File: config.mk
export PLATFORM = asap7
export DESIGN_NAME = fetch_queue
export DESIGN_NICKNAME = d
export VERILOG_FILES = /design/src/rtl/fetch_queue.sv
export SDC_FILE = /design/constraint.sdc
export NUM_CORES = 1
export LEC_CHECK = 0
export BUFFER_PORTS_ARGS = -buffer_cell BUFx3_ASAP7_75t_R
export CAP_MARGIN = 15
export CORE_MARGIN = 0.75
export CORE_UTILIZATION = 60
export CORNER = BC
export CTS_CLUSTER_DIAMETER = 15
export CTS_CLUSTER_SIZE = 28
export DETAILED_ROUTE_END_ITERATION = 7
export PLACE_DENSITY_LB_ADDON = 0.25
export SLEW_MARGIN = 10
export SYNTH_ARGS = -nofsm -noshare
export SYNTH_HDL_FRONTEND = slang
export SYNTH_SLANG_ARGS = --single-unit
File: constraint.sdc
# times in ps, capacitances in fF
create_clock -name clk -period 210 [get_ports clk]
set_input_delay 21 -clock clk [delete_from_list [all_inputs] [get_ports clk]]
set_output_delay 21 -clock clk [all_outputs]
set_load 1 [all_outputs]
File: src/rtl/fetch_queue.sv
// Instruction queue between fetch and decode: an in-order circular buffer of
// {pc, instr} pairs with valid/ready handshakes on both sides and a
// synchronous flush for branch mispredicts and redirects.
module fetch_queue #(
  parameter int unsigned ADDR_WIDTH  = 12,
  parameter int unsigned INSTR_WIDTH = 32,
  parameter int unsigned DEPTH       = 4,
  parameter int unsigned CNT_WIDTH   = $clog2(DEPTH + 1)
) (
  input  logic                   clk,
  input  logic                   rst_n,
  input  logic                   flush,
  input  logic                   in_valid,
  output logic                   in_ready,
  input  logic [ADDR_WIDTH-1:0]  pc_in,
  input  logic [INSTR_WIDTH-1:0] instr_in,
  output logic                   out_valid,
  input  logic                   out_ready,
  output logic [ADDR_WIDTH-1:0]  pc_out,
  output logic [INSTR_WIDTH-1:0] instr_out,
  output logic [CNT_WIDTH-1:0]   count
);

  localparam int unsigned PtrWidth = $clog2(DEPTH);
  localparam logic [CNT_WIDTH-1:0] CountFull = CNT_WIDTH'(DEPTH);

  logic [ADDR_WIDTH-1:0]  pc_mem_q    [DEPTH];
  logic [INSTR_WIDTH-1:0] instr_mem_q [DEPTH];

  logic [PtrWidth-1:0]  wr_ptr_q, wr_ptr_d;
  logic [PtrWidth-1:0]  rd_ptr_q, rd_ptr_d;
  logic [CNT_WIDTH-1:0] count_q, count_d;

  logic push;
  logic pop;

  // Handshake signals come from registered occupancy only, so in_ready never
  // depends combinationally on out_ready.
  always_comb begin
    in_ready  = (count_q != CountFull);
    out_valid = (count_q != '0);
    push      = in_valid & in_ready;
    pop       = out_valid & out_ready;
    pc_out    = pc_mem_q[rd_ptr_q];
    instr_out = instr_mem_q[rd_ptr_q];
    count     = count_q;
  end

  // Next-state for pointers and occupancy; flush overrides any handshake.
  always_comb begin
    wr_ptr_d = wr_ptr_q;
    rd_ptr_d = rd_ptr_q;
    count_d  = count_q;
    if (flush) begin
      wr_ptr_d = '0;
      rd_ptr_d = '0;
      count_d  = '0;
    end else begin
      if (push) begin
        wr_ptr_d = wr_ptr_q + 1'b1;
      end
      if (pop) begin
        rd_ptr_d = rd_ptr_q + 1'b1;
      end
      if (push && !pop) begin
        count_d = count_q + 1'b1;
      end else if (pop && !push) begin
        count_d = count_q - 1'b1;
      end
    end
  end

  // Pointer and occupancy registers.
  always_ff @(posedge clk or negedge rst_n) begin
    if (!rst_n) begin
      wr_ptr_q <= '0;
      rd_ptr_q <= '0;
      count_q  <= '0;
    end else begin
      wr_ptr_q <= wr_ptr_d;
      rd_ptr_q <= rd_ptr_d;
      count_q  <= count_d;
    end
  end

  // Entry storage; cleared on reset so the head reads 0 afterwards, but left
  // untouched by flush (the pointers alone make old entries unreachable).
  always_ff @(posedge clk or negedge rst_n) begin
    if (!rst_n) begin
      for (int i = 0; i < int'(DEPTH); i++) begin
        pc_mem_q[i]    <= '0;
        instr_mem_q[i] <= '0;
      end
    end else if (push && !flush) begin
      pc_mem_q[wr_ptr_q]    <= pc_in;
      instr_mem_q[wr_ptr_q] <= instr_in;
    end
  end

endmodule

==> Word-level counts from Yosys, hierarchy flattened <==
Index checks and enable logic that the tools add are counted.
{ "totals": {"register_bits": 183, "input_bits": 49, "output_inout_bits": 49, "word_cells": 53} }
{ "classes": {"add_sub_neg": 4, "order_cmp": 3, "eq_ne": 1, "muxes": 19, "n_bitwise": 4, "n_reduce_logical": 11} }
{ "ops": {"columns": ["operator", "count"], "rows": [
  ["$bwmux 128", 1],
  ["$mux 32", 3],
  ["$bmux 32 s2", 1],
  ["$demux 32 s2", 1],
  ["$bwmux 48", 1],
  ["$mux 12", 3],
  ["$bmux 12 s2", 1],
  ["$demux 12 s2", 1],
  ["$mux 3", 3],
  ["$mux 2", 4],
  ["$ge 3x3->1 const B", 2],
  ["$not 2->3", 2],
  ["$reduce_bool 3->1", 2],
  ["$add 2x1->2 const B", 2],
  ["$logic_and 1x1->1", 4],
  ["$reduce_bool 2->1", 2],
  ["$add 3x1->3 const B", 1],
  ["$logic_not 1->1", 3],
  ["$lt 3x1->1 const B", 1],
  ["$ne 3x3->1 const B", 1],
  ["$sub 3x1->3 const B", 1],
  ["$and 1x1->1", 2]
]} }

==> Longest topological paths before layout <==
Gate-level depths: netlist of the first run.
{ "logic_depth": {"word_depth": 7, "ltp_mapped": 7} }

==> Worst setup path after synthesis of the first run <==
OpenSTA, ideal clock, no wires.
{ "synth_timing": {"path_kind": "flip-flop to flip-flop", "startpoint": "reg count_q[0], in the netlist count[0]", "endpoint": "reg pc_mem_q[26] (netlist name)", "setup_time_ps": 14.7, "arrival_ps": 158.0, "setup_slack_ps": 37.3, "path_stages_with_launch": 8, "path_cell_list": "DFFASRHQNx1 BUFx6f NAND2x2 OA211x2 BUFx6f BUFx6f AND3x1 AO21x2"} }
{ "synth_via": {"elab_chain_len": 3} }
{ "synth_rtl": {"columns": ["item", "line", "rtl"], "rows": [
  ["start, declared", "32", "logic [CNT_WIDTH-1:0] count_q, count_d;"],
  ["start signal, assigned", "82", "count_q <= count_d;"],
  ["$ne 3x3->1", "40", "in_ready = (count_q != CountFull);"],
  ["$and 1x1->1", "42", "push = in_valid & in_ready;"],
  ["$logic_and 1x1->1", "94", "end else if (push && !flush) begin"],
  ["end signal, assigned by index", "95", "pc_mem_q[wr_ptr_q] <= pc_in;"],
  ["end, declared", "27", "logic [ADDR_WIDTH-1:0] pc_mem_q [DEPTH];"]
]} }
Every way passes these cells.
A chain may end at the register's enable or synchronous reset.

==> Worst setup path after layout of the first run <==
{ "layout_timing": {"startpoint": "reg rd_ptr_q[1]", "endpoint": "out instr_out[31]"} }
{ "layout_via": {"elab_chain_len": 4} }
{ "layout_rtl": {"columns": ["item", "line", "rtl"], "rows": [
  ["start, declared", "31", "logic [PtrWidth-1:0] rd_ptr_q, rd_ptr_d;"],
  ["start signal, assigned", "81", "rd_ptr_q <= rd_ptr_d;"],
  ["$not 2->3 (not written as such)", "45", "instr_out = instr_mem_q[rd_ptr_q];"],
  ["$bmux 32 s2", "45", null],
  ["$mux 32 (not written as such) (2 in a row)", "45", null],
  ["end, declared", "20", "output logic [INSTR_WIDTH-1:0] instr_out,"]
]} }
Every way passes these cells. The select of a mux whose other input is x is not followed.

==> results.md, run 1 <==
* Status: finished, violations left
* Violated checks: negative setup slack
* Die Ht at 16.8 µm
* Top-count cell post-synth: AO21x1
* DR vias at 10,900
* FP Rows at 56
* Port buffer count at 97
* Tot Pwr at 4.61 mW
* Worst min-delay path class: in2reg
* # IOs at 98
* Synth Area per Inst at 0.139 µm²
* Leakage power at 96.5 nW
* Sequential element share of the synthesized area at 49.1%
* Placeable Area at 232 µm²
* Maximum buffer depth of the clock tree at 2
* Slew margin rel. at 62.1%
* Clock transition at path regs at 14 ps
* Share of cells above drive strength 1 at 35.1%
* Post-synthesis cell area at 141 µm²
* Synth unique cells at 28
* Die width at 16.8 µm
* Area Growth Syn to Fin at 30.0%
* Post-synth top area share at 49.1%
* DRT Pass-1 Iters at 3
* Cell count after synthesis at 1,020
* CTS Buf Count at 17
* Die area at 284 µm²
* DR WL/cell at 1.93 µm
* Startpoint types: register
* Maximum VDD drop at 9.53 mV
* Post-synthesis register bit count at 183
* Detail Placement HPWL at 1.75 mm
* Yosys warnings at 1
* Ys async rst share at 100%
* N_diodes at 0
* First-pass GRT wire length at 5.06 mm
* Crit end category: output port
* Iter 0 DRT Violations at 266
* H-tree depth at 4
* Cell Pwr Density at 25,100 nW/µm²
* Vias per cell at 6.76
* Final estimated routing congestion in global placement at 0.545
* Worst-margin pin slew at 121 ps
* Synth Flop Type: DFFASRHQNx1
* Vias in the first global route at 10,400
* Nets@finish at 1,538
* Fin crit share at 123%
* Endpoints failing hold at 0
* MaxCap Viol Count at 0
* Largest net degree at the start of global routing at 49
* Final setup vio count at 44
* Cell taking the most area after synthesis: DFFASRHQNx1
* Min setup slack post-route at -47.4 ps
* RSZ-0062 raised after global routing: yes
* Remaining DRCs at 0
* CTS root buf: BUFx4
* Setup_tns at -1754 ps
* Crit Path Class: reg2out
* Clock sinks at 183
* F_max at 3880 MHz
* Initial Utilization at 61.0%
* Min Hold Slack at 4.25 ps
* Multi-input gate area at 58.5 µm²
* DRT Wirelength at 3.12 mm
* Crit path time final at 257 ps
* Fill count at 1,039
* TritonCTS clock tree: done
* Synth area leaders: DFFASRHQNx1, AO21x1, NOR2x1
* Total track usage at 13.8%
* Commonest cells post-synth: AO21x1, DFFASRHQNx1, INVx1
* Storage cell area at 69.4 µm²
* Overflow after GRT at 0
* Slew Limit Fails at 0
* Critical Path RT at 189 ps
* Post-route ant nets at 0
* Dpl ws at 22.7 ps
* CP Max Fanout at 41
* Final Skew at 6.22 ps
* WP data arrival at 236 ps
* Latest clock arrival within the worst-skew pair at 64 ps
stage by stage:
stage,cells,util [%],area [µm²]
finish,1614,79.3,184
global placement,1369,68.4,159
floorplan,1202,-,149
CTS,1608,78.8,183
global route,1614,79.3,184
detailed placement,1369,68.4,159
layout by cell type, fill, tap and decap left out, drive strengths merged:
master	count
AND2	5
AND3	53
AND4	1
AO21	266
AOI21	45
AOI211	1
AOI22	1
BUF	367
CKINVDC	7
DFFASRHQN	183
INV	148
NAND2	47
NOR2	135
NOR3	1
OA21	2
OA211	47
OAI21	1
OR2	1
OR3	7
TIEHI	183
XOR2	1
power by group:
| group | internal, mW | switching [mW] |
|---|---|---|
| Sequential | 1.69 | 0.313 |
| Clock | 0.540 | 0.574 |
| Combinational | 0.886 | 0.607 |
final timing paths:
path                                  from               to  slack (ps)  depth (start not counted)
max in group asynchronous            rst_n     pc_mem_q[47]         137                          5
max reg2reg                    wr_ptr_q[0]  instr_mem_q[42]           4                          6
max                            rd_ptr_q[1]    instr_out[31]         -47                          6
min                               in_valid         count[2]           4                          5
min in group asynchronous            rst_n  instr_mem_q[54]          15                          5
min reg2reg                instr_mem_q[98]  instr_mem_q[98]          50                          2
critical path, stage by stage (launching register included):
cell,delay (ps)
DFFASRHQNx1,50
BUFx6f,20
BUFx24,22
NAND2x1,17
OA211x2,21
AO21x1,14
BUFx3,14
flip-flops by register name, indices dropped and copies added (netlist names):
| signal | count |
|---|---|
| rd_ptr_q | 2 |
| pc_mem_q | 48 |
| count | 3 |
| wr_ptr_q | 2 |
| instr_mem_q | 128 |
repair_timing:
| item | 4_1_cts | 5_1_grt |
|---|---|---|
| gates resized for setup | 33 | 9 |
| cloned | 10 | 0 |
| endpoints found under the hold margin | 218 | 2 |
| hold buffers | 187 | 1 |
| endpoints found under the setup margin | 44 | 45 |
| setup buffers | 10 | 7 |
| pin swaps | 0 | 6 |
layout make-up:
type	count	share of cell area, %
sequential	183	37.7
inverter	141	3.38
multi-input combinational	614	31.8
clock inverter	14	1.65
tie	183	4.35
clock buffer	18	1.96
tap	112	1.78
timing repair buffer	349	17.3
metal layers:
layer / part of all wire (%) / track usage (%) / vias to the layer above / wire length (µm)
M3: 52 / 29.2 / 946 / 1620
M6: 0 / 0 / 0 / 0
M1: - / - / 4078 / -
M4: 15 / 3.03 / 72 / 466
M2: 32 / 33.2 / 5816 / 987
M7: 0 / 0 / - / 0
M5: 1.5 / 1.98 / 0 / 46
cells by family after synthesis:
kind of cell              after synthesis  synth area share (%)
AOI/OAI and AO/OA                     363                  25.3
xor gates and xnor gates                1                 0.113
and+or+nand+nor                       250                  15.7
buffers and inverters                 222                  9.80
other                                   1                0.0309
DFF                                   183                  49.1
Power figures use the tool's default switching activity.
==> run 2: changes to the inputs <==
--- a/config.mk
+++ b/config.mk
@@ -7,8 +7,10 @@
 export LEC_CHECK = 0
 export BUFFER_PORTS_ARGS = -buffer_cell BUFx3_ASAP7_75t_R
 export CAP_MARGIN = 15
+export CELL_PAD_IN_SITES_DETAIL_PLACEMENT = 0
+export CELL_PAD_IN_SITES_GLOBAL_PLACEMENT = 1
 export CORE_MARGIN = 0.75
-export CORE_UTILIZATION = 60
+export CORE_UTILIZATION = 49
 export CORNER = BC
 export CTS_CLUSTER_DIAMETER = 15
 export CTS_CLUSTER_SIZE = 28
@@ -18,3 +20,4 @@
 export SYNTH_ARGS = -nofsm -noshare
 export SYNTH_HDL_FRONTEND = slang
 export SYNTH_SLANG_ARGS = --single-unit
+export TNS_END_PERCENT = 100
==> results.md, run 2 (synthesized netlist as in run 1, its figures left out) <==
* Leakage power at 87.6 nW (was 96.5 nW)
* Final Skew at 4.12 ps (was 6.22 ps)
* Die Ht at 18.5 µm (was 16.8 µm)
* CTS Buf Count at 17 (unchanged)
* TritonCTS clock tree: done (unchanged)
* DR WL/cell at 1.84 µm (was 1.93 µm)
* F_max at 4080 MHz (was 3880 MHz)
* Die area at 342 µm² (was 284 µm²)
* Final estimated routing congestion in global placement at 0.531 (was 0.545)
* Largest reg by FF count: instr_mem_q (unchanged)
* Seq pwr share at 44.4% (was 43.5%)
* MaxCap Viol Count at 0 (unchanged)
* Endpoints failing hold at 0 (unchanged)
* Latest clock arrival within the worst-skew pair at 63 ps (was 64 ps)
* Dpl ws at 27.5 ps (was 22.7 ps)
* Combinational Power Share at 32.4% (about the same)
* Overflow after GRT at 0 (unchanged)
* N_diodes at 0 (unchanged)
* Power share of the clock group at 23.2% (was 24.2%)
* Die width at 18.5 µm (was 16.8 µm)
* Cell Pwr Density at 25,200 nW/µm² (was 25,100 nW/µm²)
* Vias in the first global route at 9,881 (was 10,400)
* DR vias at 10,500 (was 10,900)
* Violated checks: negative setup slack (unchanged)
* Min setup slack post-route at -35.2 ps (was -47.4 ps)
* Maximum buffer depth of the clock tree at 2 (unchanged)
* Sw Ratio at 31.5% (was 32.4%)
* Vias per cell at 6.55 (was 6.76)
* FP Rows at 62 (was 56)
* # IOs at 98 (unchanged)
* Slew Limit Fails at 0 (unchanged)
* CP Max Fanout at 32 (was 41)
* Initial Utilization at 49.8% (was 61.0%)
* Maximum VDD drop at 8.00 mV (was 9.53 mV)
* H-tree depth at 4 (unchanged)
* Critical Path RT at 189 ps (about the same)
* Slew margin rel. at 71.0% (was 62.1%)
* Pint at 3.08 mW (was 3.12 mW)
* First-pass GRT wire length at 4.78 mm (was 5.06 mm)
* Post-route ant nets at 0 (unchanged)
* DRT Pass-1 Iters at 4 (was 3)
* Fin crit share at 117% (was 123%)
* Detail Placement HPWL at 1.78 mm (was 1.75 mm)
* Min Hold Slack at 1.03 ps (was 4.25 ps)
* Crit Path Class: reg2out (unchanged)
* Crit path time final at 245 ps (was 257 ps)
* WP data arrival at 224 ps (was 236 ps)
* Commonest non-fill, non-tap cells in the layout: AO21x1, BUFx2, DFFASRHQNx1, TIEHIx1, INVx1 (was BUFx2, AO21x1, DFFASRHQNx1, TIEHIx1, INVx1)
* Largest register FFs at 128 (unchanged)
* Remaining DRCs at 0 (unchanged)
* Port buffer count at 97 (unchanged)
* Largest net degree at the start of global routing at 51 (was 49)
* DRT Wirelength at 2.93 mm (was 3.12 mm)
* Cells after DPL at 1,377 (was 1,369)
* Tot Pwr at 4.49 mW (was 4.61 mW)
* Worst min-delay path class: in2async (was in2reg)
* Share of cells above drive strength 1 at 33.7% (was 35.1%)
* NetSw at 1.42 mW (was 1.49 mW)
* Final setup vio count at 44 (unchanged)
* RSZ-0062 raised after global routing: yes (unchanged)
* Clock sinks at 183 (unchanged)
* Crit end category: output port (unchanged)
* Clock transition at path regs at 15 ps (was 14 ps)
* Placeable Area at 284 µm² (was 232 µm²)
* Worst-margin pin slew at 92.9 ps (was 121 ps)
* Total track usage at 10.8% (was 13.8%)
* Iter 0 DRT Violations at 198 (was 266)
* Status: finished, violations left (unchanged)
* CTS root buf: BUFx4 (unchanged)
* Post-Layout Cell Count at 1,598 (was 1,614)
* Final core area utilization at 62.9% (was 79.3%)
* Startpoint types: register (unchanged)
* Nets@finish at 1,512 (was 1,538)
* Area Growth Syn to Fin at 26.3% (was 30.0%)
* Most common cell after layout, fill and taps aside: AO21x1 (was BUFx2)
[run 2: final timing paths]
| check | startpoint | slack, ps | cells past startpoint | end |
|---|---|---|---|---|
| min in group clk | pc_in[1] | 6 | 5 | pc_mem_q[13] |
| worst min register to register | instr_mem_q[96] | 49 | 2 | instr_mem_q[96] |
| max in group asynchronous | rst_n | 163 | 4 | instr_mem_q[125] |
| worst min-delay path | rst_n | 1 | 4 | instr_mem_q[118] |
| worst max-delay path | rd_ptr_q[1] | -35 | 6 | instr_out[20] |
| worst max register to register | wr_ptr_q[0] | 7 | 6 | instr_mem_q[43] |
[run 2: timing repair]
item	4_1_cts	5_1_grt
endpoints found under the setup margin	44	45
resized for setup	18	5
hold buffers	186	0
endpoints found under the hold margin	211	0
cloned	1	0
setup buffers	3	1
pin swaps	0	0
[run 2: final cells by class]
cell class                 count  area [µm²]
tap                          124        3.62
clock inverter                12        1.74
multi-input combinational    614        58.3
timing repair buffer         323        27.6
sequential                   183        69.4
inverter                     141        6.21
tie                          183        8.00
clock buffer                  18        3.60
fill                        1582         105
[run 2: critical path, stage by stage, from the launching register on]
cell and delay [ps]:
DFFASRHQNx1 43, BUFx6f 21, BUFx12f 20, NAND2x1 8
OA211x2 25, AO21x1 17, BUFx3 13
[run 2: power groups by stage]
stage	registers, mW	logic [mW]	clock network [mW]
3_3_place_gp	2.02	1.26	0
6_report	1.99	1.46	1.04
3_5_place_dp	2.02	1.27	0
5_1_grt	2.02	1.53	1.09
2_1_floorplan	1.99	1.01	0
4_1_cts	1.99	1.45	1.06
[run 2: metal layers]
layer	vias up	track usage, %	wire [µm]
M7	-	0	0
M6	0	0	0
M5	0	2.02	44
M4	68	2.44	277
M3	566	22.6	1490
M2	5804	25.7	1120
M1	4024	-	-
[run 2: stage by stage]
step                      area (µm²)  TNS (ps)
after global routing             178     -1658
final                            178     -1329
after CTS                        178     -1301
after global placement           158         0
after detailed placement         158         0
after floorplan                  149         0
==> run 3: changes to the inputs <==
--- a/config.mk
+++ b/config.mk
@@ -7,14 +7,13 @@
 export LEC_CHECK = 0
 export BUFFER_PORTS_ARGS = -buffer_cell BUFx3_ASAP7_75t_R
 export CAP_MARGIN = 15
-export CELL_PAD_IN_SITES_DETAIL_PLACEMENT = 0
-export CELL_PAD_IN_SITES_GLOBAL_PLACEMENT = 1
 export CORE_MARGIN = 0.75
-export CORE_UTILIZATION = 49
+export CORE_UTILIZATION = 60
 export CORNER = BC
 export CTS_CLUSTER_DIAMETER = 15
 export CTS_CLUSTER_SIZE = 28
 export DETAILED_ROUTE_END_ITERATION = 7
+export GPL_TIMING_DRIVEN = 0
 export PLACE_DENSITY_LB_ADDON = 0.25
 export SLEW_MARGIN = 10
 export SYNTH_ARGS = -nofsm -noshare
==> results.md, run 3 (synthesized netlist as in run 1, its figures left out) <==
* Status: finished, violations left (unchanged)
* Violated checks: negative setup slack (unchanged)
* Vias in the first global route at 10,700 (was 9,881)
* TritonCTS clock tree: done (unchanged)
* Min setup slack post-route at -32.4 ps (was -35.2 ps)
* Nets@finish at 1,560 (was 1,512)
* Hold Path Origin: out_ready
* Final Skew at 5.11 ps (was 4.12 ps)
* MaxCap Viol Count at 0 (unchanged)
* Min Hold Slack at 3.02 ps (was 1.03 ps)
* Hold EP: rd_ptr_q[0]
* CP Max Fanout at 8 (was 32)
* Latest clock arrival within the worst-skew pair at 65 ps (was 63 ps)
* Vias per cell at 6.92 (was 6.55)
* Worst min-delay path class: in2reg (was in2async)
* H-tree depth at 4 (unchanged)
* DRT Pass-1 Iters at 4 (unchanged)
* Fill count at 1,067 (was 1,582)
* Leakage power at 96.0 nW (was 87.6 nW)
* Power share of the clock group at 23.7% (was 23.2%)
* Iter 0 DRT Violations at 249 (was 198)
* DR vias at 11,300 (was 10,500)
* Combinational Power Share at 32.8% (was 32.4%)
* Top layer in use: M5 (unchanged)
* Routed length on M2 at 1.03 mm (was 1.12 mm)
* Reg-to-reg startpoint: count[1] (was wr_ptr_q[0])
* Largest register FFs at 128 (unchanged)
* Setup_tns at -1286 ps (was -1329 ps)
* Die width at 16.8 µm (was 18.5 µm)
* Slew margin rel. at 39.9% (was 71.0%)
* WHS Path Cells at 4
* F_max at 4130 MHz (was 4080 MHz)
* Clock sinks at 183 (unchanged)
* Most common cell after layout, fill and taps aside: BUFx2 (was AO21x1)
* DRT Wirelength at 3.35 mm (was 2.93 mm)
* Total track usage at 14.6% (was 10.8%)
* Seq pwr share at 43.5% (was 44.4%)
* NetSw at 1.45 mW (was 1.42 mW)
* FF-to-FF End: instr_mem_q[49] (was instr_mem_q[43])
* Startpoint types: register (unchanged)
* DR WL/cell at 2.05 µm (was 1.84 µm)
* FP Rows at 56 (was 62)
* Largest reg by FF count: instr_mem_q (unchanged)
* Maximum VDD drop at 8.31 mV (was 8.00 mV)
* Commonest non-fill, non-tap cells in the layout: BUFx2, AO21x1, DFFASRHQNx1, TIEHIx1, INVx1 (was AO21x1, BUFx2, DFFASRHQNx1, TIEHIx1, INVx1)
* Port buffer count at 95 (was 97)
* CTS root buf: BUFx4 (unchanged)
* Endpoints failing hold at 0 (unchanged)
* Detail Placement HPWL at 2.10 mm (was 1.78 mm)
* Die area at 284 µm² (was 342 µm²)
* Cells after DPL at 1,411 (was 1,377)
* Final setup vio count at 44 (unchanged)
* Reg2Reg Depth at 8 (was 6)
* Crit path time final at 242 ps (was 245 ps)
* Pint at 3.14 mW (was 3.08 mW)
* Slew Limit Fails at 0 (unchanged)
* Fin crit share at 115% (was 117%)
* WP data arrival at 221 ps (was 224 ps)
* Overflow after GRT at 0 (unchanged)
* R2r setup slk at 6 ps (was 7 ps)
* N_diodes at 0 (unchanged)
* Area Growth Syn to Fin at 30.5% (was 26.3%)
* First-pass GRT wire length at 5.29 mm (was 4.78 mm)
* # IOs at 98 (unchanged)
* Post-Layout Cell Count at 1,635 (was 1,598)
* Largest net degree at the start of global routing at 67 (was 51)
* RSZ-0062 raised after global routing: yes (unchanged)
* Tot Pwr at 4.60 mW (was 4.49 mW)
* Routed wl M4 at 507 µm (was 277 µm)
* Critical Path RT at 189 ps (about the same)
* Dpl ws at -0.752 ps (was 27.5 ps)
* Crit Path Class: reg2out (unchanged)
* Crit end category: output port (unchanged)
* Post-route ant nets at 0 (unchanged)
* Sw Ratio at 31.6% (was 31.5%)
* Cell Area, Placed at 162 µm² (was 158 µm²)
* Maximum buffer depth of the clock tree at 2 (unchanged)
* CTS Buf Count at 17 (unchanged)
* Final estimated routing congestion in global placement at 0.564 (was 0.531)
* Final Instance Area at 184 µm² (was 178 µm²)
* Clock transition at path regs at 15 ps (about the same)
* WL M3 at 1.75 mm (was 1.49 mm)
* Die Ht at 16.8 µm (was 18.5 µm)
* Placeable Area at 232 µm² (was 284 µm²)
* Final core area utilization at 79.5% (was 62.9%)
* Cell Pwr Density at 24,900 nW/µm² (was 25,200 nW/µm²)
* Remaining DRCs at 0 (unchanged)
* Initial Utilization at 61.0% (was 49.8%)
* Worst-margin pin slew at 192 ps (was 92.9 ps)
* Share of cells above drive strength 1 at 35.8% (was 33.7%)
run 3: power by group through the flow:
stage                     Clock (mW)  Combinational [mW]  Sequential [mW]
after floorplan                    0                1.01             1.99
after global placement             0                1.27             2.02
after detailed placement           0                1.29             2.02
after CTS                       1.09                1.49             2.00
after global routing            1.13                1.57             2.02
final                           1.09                1.51             2.00
run 3: area by class of cell:
cell class | instances | area, µm² | area share [%]
flip-flops and latches | 183 | 69.4 | 37.6
repair buffers | 290 | 23.5 | 12.7
plain buffers | 81 | 9.91 | 5.38
clock buffers | 20 | 3.95 | 2.14
inverters | 141 | 6.24 | 3.38
clock inverters | 11 | 1.88 | 1.02
tie cells | 183 | 8.00 | 4.34
well taps | 112 | 3.27 | 1.77
multi-input cells | 614 | 58.3 | 31.6
run 3: metal layers:
metal	GRT usage, %	vias to the layer above
M2	33.0	6071
M5	2.25	0
M6	0	0
M1	-	4121
M7	0	-
M3	31.8	1024
M4	4.18	95
run 3: worst max-delay path by stage:
stage | from | slack, ps | to
CTS | rd_ptr_q[1] | -29 | instr_out[6]
global placement | rd_ptr_q[0] | 0.07 | instr_out[31]
global route | rd_ptr_q[1] | -38 | pc_out[0]
detailed placement | rd_ptr_q[0] | -0.8 | instr_out[31]
floorplan | count[0] | 37 | pc_mem_q[26]
finish | rd_ptr_q[1] | -32 | instr_out[29]
run 3: worst max-delay path, stage by stage (launching register included):
cell and delay [ps]:
DFFASRHQNx1 43, BUFx6f 19, BUFx6f 18, BUFx4f 18, NOR2x1 10, AO21x1 16, AO21x1 17, BUFx3 14
run 3: repair_timing:
action,4_1_cts,5_1_grt
endpoints found under the hold margin,236,0
setup buffers,1,0
hold buffers,186,0
resized for setup,77,13
pin swaps,1,1
endpoints found under the setup margin,44,45
gates cloned,3,3
